==> config.mk <==
export PLATFORM = ihp-sg13g2
export DESIGN_NAME = mem_access_ctrl
export DESIGN_NICKNAME = d
export VERILOG_FILES = /design/src/rtl/mem_access_ctrl_pkg.sv /design/src/rtl/mem_access_ctrl_load_align.sv /design/src/rtl/mem_access_ctrl.sv
export SDC_FILE = /design/constraint.sdc
export NUM_CORES = 1
export LEC_CHECK = 0
export BUFFER_PORTS_ARGS = -buffer_cell sg13g2_buf_1
export CORE_MARGIN = 24
export CORE_UTILIZATION = 30
export DETAILED_ROUTE_END_ITERATION = 12
export PLACE_DENSITY = 0.58
export SLEW_MARGIN = 20
export SYNTH_ARGS = -nofsm -noshare
export SYNTH_HDL_FRONTEND = slang
export SYNTH_SLANG_ARGS = --single-unit
export TNS_END_PERCENT = 100
==> constraint.sdc <==
create_clock -name clk -period 5.65 [get_ports clk]
set_input_delay 1.13 -clock clk [delete_from_list [all_inputs] [get_ports clk]]
set_output_delay 1.13 -clock clk [all_outputs]
set_load 0.02 [all_outputs]
==> src/rtl/mem_access_ctrl_pkg.sv <==
// Shared encodings and helpers for the MEM-stage data-memory sequencer.
package mem_access_ctrl_pkg;

  localparam int unsigned DATA_LEN = 64;

  // Access size encodings carried down the pipeline.
  localparam logic [1:0] SIZE_B = 2'd0;
  localparam logic [1:0] SIZE_H = 2'd1;
  localparam logic [1:0] SIZE_W = 2'd2;
  localparam logic [1:0] SIZE_D = 2'd3;

  typedef enum logic [1:0] {
    StIdle = 2'd0,
    StReq  = 2'd1,
    StDone = 2'd2
  } state_e;

  // Natural alignment: the low log2(size) address bits must be zero.
  function automatic logic is_aligned(input logic [1:0] size, input logic [2:0] a);
    logic ok;
    case (size)
      SIZE_B:  ok = 1'b1;
      SIZE_H:  ok = (a[0] == 1'b0);
      SIZE_W:  ok = (a[1:0] == 2'b00);
      default: ok = (a == 3'b000);
    endcase
    return ok;
  endfunction

  // Byte lanes touched by an access of the given size at byte offset a.
  function automatic logic [7:0] byte_strobe(input logic [1:0] size, input logic [2:0] a);
    logic [7:0] s;
    case (size)
      SIZE_B:  s = 8'h01 << a;
      SIZE_H:  s = 8'h03 << a;
      SIZE_W:  s = 8'h0F << a;
      default: s = 8'hFF;
    endcase
    return s;
  endfunction

endpackage

==> src/rtl/mem_access_ctrl_load_align.sv <==
// Load data alignment: shift the addressed bytes down, then sign/zero extend.
module mem_access_ctrl_load_align
  import mem_access_ctrl_pkg::*;
(
  input  logic [DATA_LEN-1:0] rdata,
  input  logic [2:0]          a,
  input  logic [1:0]          size,
  input  logic                sext,
  output logic [DATA_LEN-1:0] data
);

  logic [DATA_LEN-1:0] shifted;

  // Right-justify the addressed bytes and extend to the full width.
  always_comb begin
    shifted = rdata >> {a, 3'b000};
    data    = shifted;
    case (size)
      SIZE_B:  data = {{56{sext & shifted[7]}},  shifted[7:0]};
      SIZE_H:  data = {{48{sext & shifted[15]}}, shifted[15:0]};
      SIZE_W:  data = {{32{sext & shifted[31]}}, shifted[31:0]};
      default: data = shifted;
    endcase
  end

endmodule

==> src/rtl/mem_access_ctrl.sv <==
// MEM-stage data-memory sequencer: one outstanding req/ack access, with
// store alignment, load extraction and a pipeline hold while busy.
module mem_access_ctrl
  import mem_access_ctrl_pkg::*;
#(
  parameter int unsigned TIMEOUT = 255
) (
  input  logic                clk,
  input  logic                rst,
  input  logic                rmem_i,
  input  logic                wmem_i,
  input  logic [DATA_LEN-1:0] addr_i,
  input  logic [DATA_LEN-1:0] wdata_i,
  input  logic [1:0]          size_i,
  input  logic                sext_i,
  output logic                mem_req_o,
  output logic                mem_we_o,
  output logic [DATA_LEN-1:0] mem_addr_o,
  output logic [DATA_LEN-1:0] mem_wdata_o,
  output logic [7:0]          mem_wstrb_o,
  input  logic                mem_ack_i,
  input  logic [DATA_LEN-1:0] mem_rdata_i,
  output logic [DATA_LEN-1:0] rdata_o,
  output logic                hold_o,
  output logic                err_o
);

  // Counter holds the index of the current REQ cycle (0..TIMEOUT-1).
  localparam int unsigned CntW = (TIMEOUT > 1) ? $clog2(TIMEOUT) : 1;
  localparam logic [CntW-1:0] CntLast = CntW'(TIMEOUT - 1);

  state_e              state_q, state_d;
  logic                req_q, req_d;
  logic                we_q, we_d;
  logic [DATA_LEN-1:0] addr_q, addr_d;
  logic [DATA_LEN-1:0] wdata_q, wdata_d;
  logic [7:0]          wstrb_q, wstrb_d;
  logic [DATA_LEN-1:0] rdata_q, rdata_d;
  logic                err_q, err_d;
  logic [CntW-1:0]     cnt_q, cnt_d;
  logic [2:0]          a_q, a_d;
  logic [1:0]          size_q, size_d;
  logic                sext_q, sext_d;
  logic                busy;
  logic [DATA_LEN-1:0] load_data;

  mem_access_ctrl_load_align u_load_align (
    .rdata (mem_rdata_i),
    .a     (a_q),
    .size  (size_q),
    .sext  (sext_q),
    .data  (load_data)
  );

  // Next-state logic for the FSM and all registered outputs.
  always_comb begin
    state_d = state_q;
    req_d   = req_q;
    we_d    = we_q;
    addr_d  = addr_q;
    wdata_d = wdata_q;
    wstrb_d = wstrb_q;
    rdata_d = rdata_q;
    err_d   = 1'b0;
    cnt_d   = cnt_q;
    a_d     = a_q;
    size_d  = size_q;
    sext_d  = sext_q;
    busy    = 1'b0;
    case (state_q)
      StIdle: begin
        if (rmem_i || wmem_i) begin
          busy = 1'b1;
          if ((rmem_i && wmem_i) || !is_aligned(size_i, addr_i[2:0])) begin
            // Rejected access: no bus traffic, just an error in DONE.
            err_d   = 1'b1;
            state_d = StDone;
          end else begin
            req_d   = 1'b1;
            we_d    = wmem_i;
            addr_d  = {addr_i[DATA_LEN-1:3], 3'b000};
            wdata_d = wdata_i << {addr_i[2:0], 3'b000};
            wstrb_d = byte_strobe(size_i, addr_i[2:0]);
            a_d     = addr_i[2:0];
            size_d  = size_i;
            sext_d  = sext_i;
            cnt_d   = '0;
            state_d = StReq;
          end
        end
      end
      StReq: begin
        busy = 1'b1;
        if (mem_ack_i) begin
          // Ack beats a simultaneous timeout.
          req_d   = 1'b0;
          cnt_d   = '0;
          state_d = StDone;
          if (!we_q) begin
            rdata_d = load_data;
          end
        end else if (cnt_q == CntLast) begin
          req_d   = 1'b0;
          err_d   = 1'b1;
          rdata_d = '0;
          cnt_d   = '0;
          state_d = StDone;
        end else begin
          cnt_d = cnt_q + 1'b1;
        end
      end
      StDone: begin
        state_d = StIdle;
      end
      default: begin
        state_d = StIdle;
      end
    endcase
  end

  // State and output registers; reset abandons any in-flight access.
  always_ff @(posedge clk or posedge rst) begin
    if (rst) begin
      state_q <= StIdle;
      req_q   <= 1'b0;
      we_q    <= 1'b0;
      addr_q  <= '0;
      wdata_q <= '0;
      wstrb_q <= '0;
      rdata_q <= '0;
      err_q   <= 1'b0;
      cnt_q   <= '0;
      a_q     <= '0;
      size_q  <= '0;
      sext_q  <= 1'b0;
    end else begin
      state_q <= state_d;
      req_q   <= req_d;
      we_q    <= we_d;
      addr_q  <= addr_d;
      wdata_q <= wdata_d;
      wstrb_q <= wstrb_d;
      rdata_q <= rdata_d;
      err_q   <= err_d;
      cnt_q   <= cnt_d;
      a_q     <= a_d;
      size_q  <= size_d;
      sext_q  <= sext_d;
    end
  end

  assign mem_req_o   = req_q;
  assign mem_we_o    = we_q;
  assign mem_addr_o  = addr_q;
  assign mem_wdata_o = wdata_q;
  assign mem_wstrb_o = wstrb_q;
  assign rdata_o     = rdata_q;
  assign err_o       = err_q;
  assign hold_o      = busy && !rst;

endmodule
==> results of run 1 <==
[power by group]
group | internal (W) | switching, W
registers | 0.00294 | 0.000301
clock network | 0.000807 | 0.000456
logic | 0.000911 | 0.00124
[final cells by class]
cell class	instances	area share
Clock buffer	34	0.0539
Sequential cell	216	0.398
Multi-Input combinational cell	798	0.388
Timing Repair Buffer	558	0.152
Inverter	30	0.00615
Tie cell	3	0.000819
Clock inverter	1	0.000273
[final timing paths]
check                                       startpoint                          end  slack [ps]
setup / recovery                             addr_i[2]   mem_addr_o[13]$_DFFE_PP0P_        2730
hold reg to reg            mem_wdata_o[31]$_DFFE_PP0P_  mem_wdata_o[31]$_DFFE_PP0P_         280
min in group asynchronous                          rst       state_q[1]$_DFFE_PP0P_        1160
max in group asynchronous                          rst   mem_addr_o[24]$_DFFE_PP0P_        3310
setup reg to reg                    a_q[0]$_DFFE_PP0P_      rdata_o[33]$_DFFE_PP0P_        3140
hold / removal             mem_wdata_o[31]$_DFFE_PP0P_  mem_wdata_o[31]$_DFFE_PP0P_         280
[logic make-up (layout without fill, tap and decap cells)]
logic type / after synthesis / in the layout / synth area share
other: 1 / 3 / 0.000328
buffers and inverters: 137 / 623 / 0.0567
AOI/OAI and AO/OA: 283 / 283 / 0.128
xor gates and xnor gates: 2 / 2 / 0.00131
muxes: 204 / 204 / 0.218
DFF: 216 / 216 / 0.478
and+or+nand+nor: 309 / 309 / 0.118
[layer usage]
layer   wire [um]  vias up  share of wire
Metal2      32100     5212           0.49
Metal5         12        -        0.00018
Metal3      31800      270           0.49
Metal4       1640        2          0.025
Metal1          -     5373              -
[registers in the layout, indices dropped and copies added, names as in the netlist]
| name | cells |
|---|---|
| mem_req_o | 1 |
| rdata_o | 64 |
| state_q | 2 |
| cnt_q | 8 |
| mem_wstrb_o | 8 |
| a_q | 3 |
| sext_q | 1 |
| mem_addr_o | 61 |
| size_q | 2 |
| err_o | 1 |
| mem_we_o | 1 |
| mem_wdata_o | 64 |
[critical path: cells and delay by family]
kind,cells,cell delay [ps]
AOI/OAI and AO/OA,2,280
buffers and inverters,7,1350
muxes,1,220
and+or+nand+nor,1,130
[stage by stage]
stage	cells	setup slack (ps)	total power, W	util	hold WS, ps
after floorplan	1154	655	0.00463	-	272
after global placement	1605	2500	0.00543	0.345	272
after detailed placement	1605	2400	0.00544	0.345	278
after CTS	1640	2770	0.00672	0.364	286
after global routing	1640	2610	0.00698	0.364	296
final	1640	2730	0.00667	0.364	281
[placed cells by master (no fill, tap or decap), types with 3 or more instances in the layout]
cell type and instances:
tielo 3, nor2_1 19, nor3_1 19, buf_1 558, nor2_2 3, dfrbpq_1 216
mux4_1 57, mux2_1 146, inv_1 30, and2_1 32, nand2b_1 9, nand3_1 12
buf_16 29, or2_1 5, a21o_1 13, a221oi_1 10, a21oi_1 56, a22oi_1 90
nor2b_1 26, o21ai_1 114, nor3_2 3, nand2_2 20, and3_1 4, nand4_1 3
buf_8 5, nand2_1 149
==> run metrics, run 1 <==
cell area after placement 25,100 sq um; synthesized area 22,200 sq um; global-route wire length before repair around 94,000 um; Critical Path Most Common Cell buf_1; max cap viols 0; wire per inst 40.0 um; TritonCTS buffer count 33; # diodes 0; Worst Path Max Fanout 8; top-area cell type share of the netlist area 0.478; critical path cell sequence buf_1 > a21o_1 > a221oi_1 > nand2b_1 > buf_1 > buf_1 > buf_1 > buf_1 > buf_1 > buf_1 > mux2_1; Syn Area/Cell around 19 sq um; share of layout cells above drive strength 1 0.0384; htree depth 2; Core Area ~73,000 sq um; grt peak-use layer Metal2; Setup crit end kind flop; area leader, netlist dfrbpq_1; Setup Crit Path Kind in2reg; hold path cells 2; vias in the first global route roughly 11,000; HPWL Detailed 55,200 um; max-slew violations 0; Chip Height 320 um; Reg area 10,600 sq um; most numerous cell in the Yosys netlist dfrbpq_1; slowest CP cell buf_1; net count reported at finish 1,840; cts repair resizes 0; design area 26,600 sq um; Max Freq 343 MHz; fill count 4,580; Worst Clk Skew 7.42 ps; IR drop worst, VDD 2.64 mV; Yosys Warn Count 1; CTS sink count 216; Cell Pwr Density 251 nW/um^2; max-fanout violation count 0; total gr overflow 0; delay of the slowest cell on the worst path ~260 ps; Yosys cell types 34; post-layout min period 2920 ps; area of the multi-input gates 10,300 sq um; drt first-iter violations between 600 and 700; DRC 0; routed vias/inst 6.62; clock slew seen by the registers of the worst setup and hold paths 30 ps; DRT Wirelength 65,600 um; die area roughly 100,000 sq um; grt Metal4 use 0.000289; final period utilization 0.516; initial antenna violation count 0; R2R depth 9; Hold-fix buffers, CTS 0; post-synthesis sequential area ratio 0.478; GRT Metal2 Usage 0.189; Final Wtd Congestion 0.627; outcome completed; Final Setup Violations 0; area grow syn2layout 19.9%; top cells by area, synth dfrbpq_1 48%, mux2_1 12%, mux4_1 9.8%, nand2_1 4.9%, o21ai_1 4.7%; die width 320 um; TritonCTS clock tree built; setup_tns 0 ps; drt first pass iters 5; row count 71; Port-buffer cells 400; Vias ~11,000; Gate Count Post-Synth 1,152; RSZ-0062 raised after global routing no; routing usage on Metal3 0.141; ANT nets after route 0; worst slew pin tran 592 ps; Commonest cells post-synth 216 x dfrbpq_1, 149 x nand2_1, 146 x mux2_1; Hold Crit Class reg2reg; total track usage 0.0816; register bit total from synthesis 216; Worst Path Arrival between 3000 and 4000 ps; leak pwr 3050 nW; setup bufs post-CTS 0; Max-slew headroom 0.764; dominant synthesized flop cell dfrbpq_1; Clk Latency, worst-skew pair 320 ps; CTS Buffer Depth 3; Ports between 400 and 500; Worst EP required 5850 ps; Fin. Hold Viols 0; crit start category primary input; tap cells 0; initial core utilization 0.304; root buf cell buf_8; largest net degree at the start of global routing 9
Note: power is estimated with default switching activity, not from simulation.
==> run 2, diff against run 1 <==
Clock period 5.65 ns to 3 ns, I/O delays scaled along.
==> run 2 against run 1 <==
Clock skew up 3.6 ps. Clock power up 87%. Sequential cell count unchanged. First-iteration DRC count down 4.2%. Critical path type unchanged. Sequential share of layout area down 0.065 points. Design area up 0.16%.
==> run metrics, run 2 (synthesis gave the netlist of run 1 again) <==
Vias 10,700 (was 10,900); global-route wire length before repair 93,300 um (was 93,800 um); setup ws final 929 ps (was 2730 ps); Worst EP required 3190 ps (was 5850 ps); TritonCTS clock tree built (unchanged); Worst Clk Skew 11.0 ps (was 7.42 ps); crit start category primary input (unchanged); area grow syn2layout 20.1% (was 19.9%); initial core utilization 0.304 (unchanged); TritonCTS buffer count 33 (unchanged); Max Freq 483 MHz; Setup crit end kind flop (unchanged); Setup Crit Path Kind in2reg (unchanged); Core Area 72,900 sq um (unchanged); Final Util 0.365 (was 0.364); grt Metal4 use 0.000455 (was 0.000289); share of layout cells above drive strength 1 0.0426 (was 0.0384); ANT nets after route 0 (unchanged); RSZ-0062 raised after global routing no (unchanged); clock slew seen by the registers of the worst setup and hold paths 30 ps (about the same); Final Setup Violations 0 (unchanged); Max-slew headroom 0.752 (was 0.764); post-layout min period 2070 ps; htree depth 2 (unchanged); routed vias/inst 6.51 (was 6.62); IR drop worst, VDD 13.1 mV (was 2.64 mV); outcome completed (unchanged); leak pwr 3050 nW (about the same); critical path cell sequence buf_1 > or2_1 > a221oi_1 > nand2b_1 > buf_2 > buf_1 > buf_1 > mux2_1 (was buf_1 > a21o_1 > a221oi_1 > nand2b_1 > buf_1 > buf_1 > buf_1 > buf_1 > buf_1 > buf_1 > mux2_1); delay of the slowest cell on the worst path 340 ps (was 260 ps); row count 71 (unchanged); Worst Path Max Fanout 8 (unchanged); # diodes 0 (unchanged); cts repair resizes 0 (unchanged); Fin. Hold Viols 0 (unchanged); Cell Pwr Density 472 nW/um^2 (was 251 nW/um^2); die area 102,000 sq um (unchanged); die width 320 um (unchanged); fill count 4,579 (was 4,580); most frequent cells in the layout 553 x buf_1, 216 x dfrbpq_1, 149 x nand2_1, 146 x mux2_1, 114 x o21ai_1 (was 558 x buf_1, 216 x dfrbpq_1, 149 x nand2_1, 146 x mux2_1, 114 x o21ai_1); Hold-fix buffers, CTS 0 (unchanged); worst slew pin tran 622 ps (was 592 ps); Final Wtd Congestion 0.620 (was 0.627); setup_tns 0 ps (unchanged); dpl ws 592 ps (was 2400 ps); drt first pass iters 5 (unchanged); root buf cell buf_8 (unchanged); CTS Buffer Depth 3 (unchanged); Ports 404 (unchanged); drt first-iter violations 594 (was 620); slowest CP cell nand2b_1 (was buf_1); Min Hold Slack 282 ps (was 281 ps); DRC 0 (unchanged); Port-buffer cells 400 (unchanged); total track usage 0.0812 (was 0.0816); grt peak-use layer Metal2 (unchanged); most common cell after layout, fill and taps aside buf_1 (unchanged); tap cells 0 (unchanged); max-fanout violation count 0 (unchanged); max cap viols 0 (unchanged); GRT Metal2 Usage 0.189 (about the same); Worst Path Buf+Inv 4 (was 7); net count reported at finish 1,842 (was 1,840); vias in the first global route 11,300 (was 11,400); largest net degree at the start of global routing 9 (unchanged); initial antenna violation count 0 (unchanged); Reg area 10,600 sq um (unchanged); area of the multi-input gates 10,300 sq um (unchanged); Hold Crit Class reg2reg (unchanged); HPWL Detailed 55,700 um (was 55,200 um); wire per inst 40.1 um (was 40.0 um); Critical Path Most Common Cell buf_1 (unchanged); setup bufs post-CTS 0 (unchanged); DRT Wirelength 65,800 um (was 65,600 um); CTS sink count 216 (unchanged); routing usage on Metal3 0.139 (was 0.141); Worst Path Arrival 2260 ps (was 3110 ps); total gr overflow 0 (unchanged); max-slew violations 0 (unchanged); Chip Height 320 um (unchanged); final period utilization 0.690; cell family with most CP delay buffers and inverters (unchanged); Clk Latency, worst-skew pair 310 ps (was 320 ps)
[run 2: cell types whose count changed in the layout (fill, tap and decap cells not counted)]
cell / before / now
inv_1: 30 / 31
buf_1: 558 / 553
buf_4: 0 / 2
buf_2: 0 / 5
[run 2: power by group]
group / internal (W) / switching, W / total [W]
Clock: 0.00152 / 0.000848 / 0.00237
Combinational: 0.00172 / 0.00235 / 0.00407
Sequential: 0.00554 / 0.000569 / 0.00611
[run 2: worst min-delay path, stage by stage, from the launching register on]
cell and delay (ps):
dfrbpq_1 170, nand2_1 40, o21ai_1 40
[run 2: layer usage]
layer / vias to the layer above / wire length, um
Metal2: 5089 / 32500
Metal3: 237 / 31900
Metal1: 5378 / -
Metal4: 0 / 1500
Metal5: - / 0
[run 2: stage by stage]
step	std cells	power, W	cell area [sq um]
after floorplan	1154	0.00869	22200
after global placement	1607	0.0102	25200
after detailed placement	1607	0.0102	25200
after CTS	1643	0.0126	26600
after global routing	1643	0.0131	26600
final	1643	0.0126	26600
[run 2: final cells by class]
| class | instances | share of cell area |
|---|---|---|
| Inverter | 30 | 0.00620 |
| Timing Repair Buffer | 560 | 0.154 |
| Multi-Input combinational cell | 798 | 0.388 |
| Clock inverter | 2 | 0.000409 |
| Clock buffer | 34 | 0.0539 |
| Tie cell | 3 | 0.000818 |
| Sequential cell | 216 | 0.398 |
[run 2: final timing paths]
kind	start	endpoint	slack [ps]	cells past startpoint
min in group asynchronous	rst	state_q[0]$_DFFE_PP0P_	580	2
setup / recovery	addr_i[1]	mem_addr_o[53]$_DFFE_PP0P_	930	8
setup reg to reg	a_q[1]$_DFFE_PP0P_	rdata_o[55]$_DFFE_PP0P_	990	7
max in group asynchronous	rst	rdata_o[3]$_DFFE_PP0P_	1570	6
hold / removal	mem_wdata_o[12]$_DFFE_PP0P_	mem_wdata_o[12]$_DFFE_PP0P_	280	2
hold reg to reg	mem_wdata_o[12]$_DFFE_PP0P_	mem_wdata_o[12]$_DFFE_PP0P_	280	2
==> run 3, diff against run 2 <==
Clock period 3 ns to 2.14 ns, I/O delays scaled along.
==> run 3 against run 2 <==
Clock power rose by 38%. Largest cell class unchanged. Combinational power rose by 41%. Global-route usage rose by 0.21 points. Design area rose by 0.59%. Final cell count rose by 0.85%.
==> run metrics, run 3 (synthesis gave the netlist of run 1 again) <==
outcome completed (unchanged); Fin. Hold Viols 0 (unchanged); internal power 0.0123 W (was 0.00878 W); final cell count without fillers 1,657 (was 1,643); total track usage 0.0833 (was 0.0812); cts repair resizes 0 (unchanged); Vias 11,100 (was 10,700); TritonCTS buffer count 32 (was 33); Setup Crit Path Kind reg2reg (was in2reg); setup_tns 0 ps (unchanged); die width 320 um (unchanged); DRC 0 (unchanged); Ports 404 (unchanged); htree depth 2 (unchanged); Cell Pwr Density 656 nW/um^2 (was 472 nW/um^2); root buf cell buf_8 (unchanged); ANT nets after route 0 (unchanged); clock share of power 0.186 (was 0.189); initial core utilization 0.304 (unchanged); max-fanout violation count 0 (unchanged); initial antenna violation count 0 (unchanged); clock slew seen by the registers of the worst setup and hold paths 30 ps (about the same); share of layout cells above drive strength 1 0.0519 (was 0.0426); Hold-fix buffers, CTS 0 (unchanged); crit start category flop (was primary input); leak pwr 3040 nW (was 3050 nW); CTS Buffer Depth 3 (unchanged); RSZ-0062 raised after global routing no (unchanged); Final Setup Violations 0 (unchanged); CTS sink count 216 (unchanged); Cells after DPL 1,624 (was 1,607); routed vias/inst 6.70 (was 6.51); HPWL Detailed 56,300 um (was 55,700 um); fill count 4,611 (was 4,579); routed wl Metal3 32,200 um (was 31,900 um); Final Util 0.367 (was 0.365); total gr overflow 0 (unchanged); die area 102,000 sq um (unchanged); drt first-iter violations 649 (was 594); IR drop worst, VDD 12.2 mV (was 13.1 mV); TritonCTS clock tree built (unchanged); Worst Clk Skew 10.2 ps (was 11.0 ps); wire length on Metal4 2240 um (was 1500 um); vias in the first global route 11,600 (was 11,300); Setup crit end kind flop (unchanged); net count reported at finish 1,858 (was 1,842); Max Freq 526 MHz; Net Sw Power 0.00528 W (was 0.00377 W); Worst Path Max Fanout 8 (unchanged); Core Area 72,900 sq um (unchanged); global-route wire length before repair 95,600 um (was 93,300 um); Hold Crit Class reg2reg (unchanged); Worst Path Arrival 2100 ps (was 2260 ps); Max-slew headroom 0.786 (was 0.752); tap cells 0 (unchanged); most common cell after layout, fill and taps aside buf_1 (unchanged); largest net degree at the start of global routing 9 (unchanged); Port-buffer cells 400 (unchanged); Clk Latency, worst-skew pair 320 ps (was 310 ps); most frequent cells in the layout 553 x buf_1, 216 x dfrbpq_1, 149 x nand2_1, 146 x mux2_1, 114 x o21ai_1 (unchanged); switching part of the total 0.301 (was 0.300); DRT Wirelength 67,200 um (was 65,800 um); final period utilization 0.888; sequential share of power 0.488 (was 0.487); Metal2 WL 32,800 um (was 32,500 um); max cap viols 0 (unchanged); row count 71 (unchanged); worst slew pin tran 536 ps (was 622 ps); setup bufs post-CTS 0 (unchanged); # diodes 0 (unchanged); combinational group share of total power 0.326 (was 0.324); Final Wtd Congestion 0.618 (was 0.620); Worst EP required 2340 ps (was 3190 ps); area grow syn2layout 20.8% (was 20.1%); Chip Height 320 um (unchanged); drt first pass iters 5 (unchanged); wire per inst 40.6 um (was 40.1 um); max-slew violations 0 (unchanged); post-layout min period 1900 ps
-- run 3: changes by cell type in the layout (fill, tap and decap cells not counted) --
cell / before / now
buf_16: 29 / 28
buf_8: 5 / 8
inv_2: 1 / 0
buf_2: 5 / 17
inv_4: 0 / 1
buf_4: 2 / 4
inv_1: 31 / 29
-- run 3: metrics by stage --
step	setup WS (ps)	power [W]	hold WS (ps)	area, sq um
final	240	0.0176	283	26800
after global routing	79.3	0.0184	256	26800
after global placement	154	0.0143	272	25400
after detailed placement	74.0	0.0144	275	25400
after floorplan	555	0.0122	272	22200
after CTS	227	0.0177	254	26800
-- run 3: power by group through the flow --
stage | combinational (W) | sequential [W] | clock, W
after CTS | 0.00576 | 0.00859 | 0.00330
after detailed placement | 0.00577 | 0.00861 | 0
after floorplan | 0.00299 | 0.00917 | 0
after global placement | 0.00570 | 0.00862 | 0
after global routing | 0.00617 | 0.00874 | 0.00345
final | 0.00572 | 0.00857 | 0.00326
-- run 3: final cells by class --
cell class / count / area (sq um) / share of cell area
Sequential cell: 216 / 10600 / 0.395
Multi-Input combinational cell: 798 / 10300 / 0.385
Timing Repair Buffer: 577 / 4300 / 0.160
Clock buffer: 33 / 1390 / 0.0518
Inverter: 30 / 169 / 0.00630
Tie cell: 3 / 21.8 / 0.000813
-- run 3: layer usage --
metal	share of wire	vias up	GRT usage
Metal3	0.48	344	0.142
Metal5	0	-	0
Metal4	0.033	0	0.000868
Metal2	0.49	5338	0.196
Metal1	-	5416	-
-- run 3: path summary, 6_finish.rpt --
kind                                                  from                    endpoint  slack [ps]  depth (start not counted)
worst max-delay path                    a_q[1]$_DFFE_PP0P_     rdata_o[45]$_DFFE_PP0P_         240                          7
worst max register to register          a_q[1]$_DFFE_PP0P_     rdata_o[45]$_DFFE_PP0P_         240                          7
worst min-delay path            mem_wdata_o[4]$_DFFE_PP0P_  mem_wdata_o[4]$_DFFE_PP0P_         280                          2
max in group asynchronous                              rst  mem_addr_o[42]$_DFFE_PP0P_        1060                          5
worst min register to register  mem_wdata_o[4]$_DFFE_PP0P_  mem_wdata_o[4]$_DFFE_PP0P_         280                          2
min in group asynchronous                              rst  mem_addr_o[37]$_DFFE_PP0P_         600                          3
-- run 3: worst max-delay path, cell delays in order (launching register included) --
cell	delay [ps]
dfrbpq_1	290
buf_2	180
mux2_1	200
mux4_1	230
and2_1	160
a221oi_1	390
buf_2	260
nand2_2	70
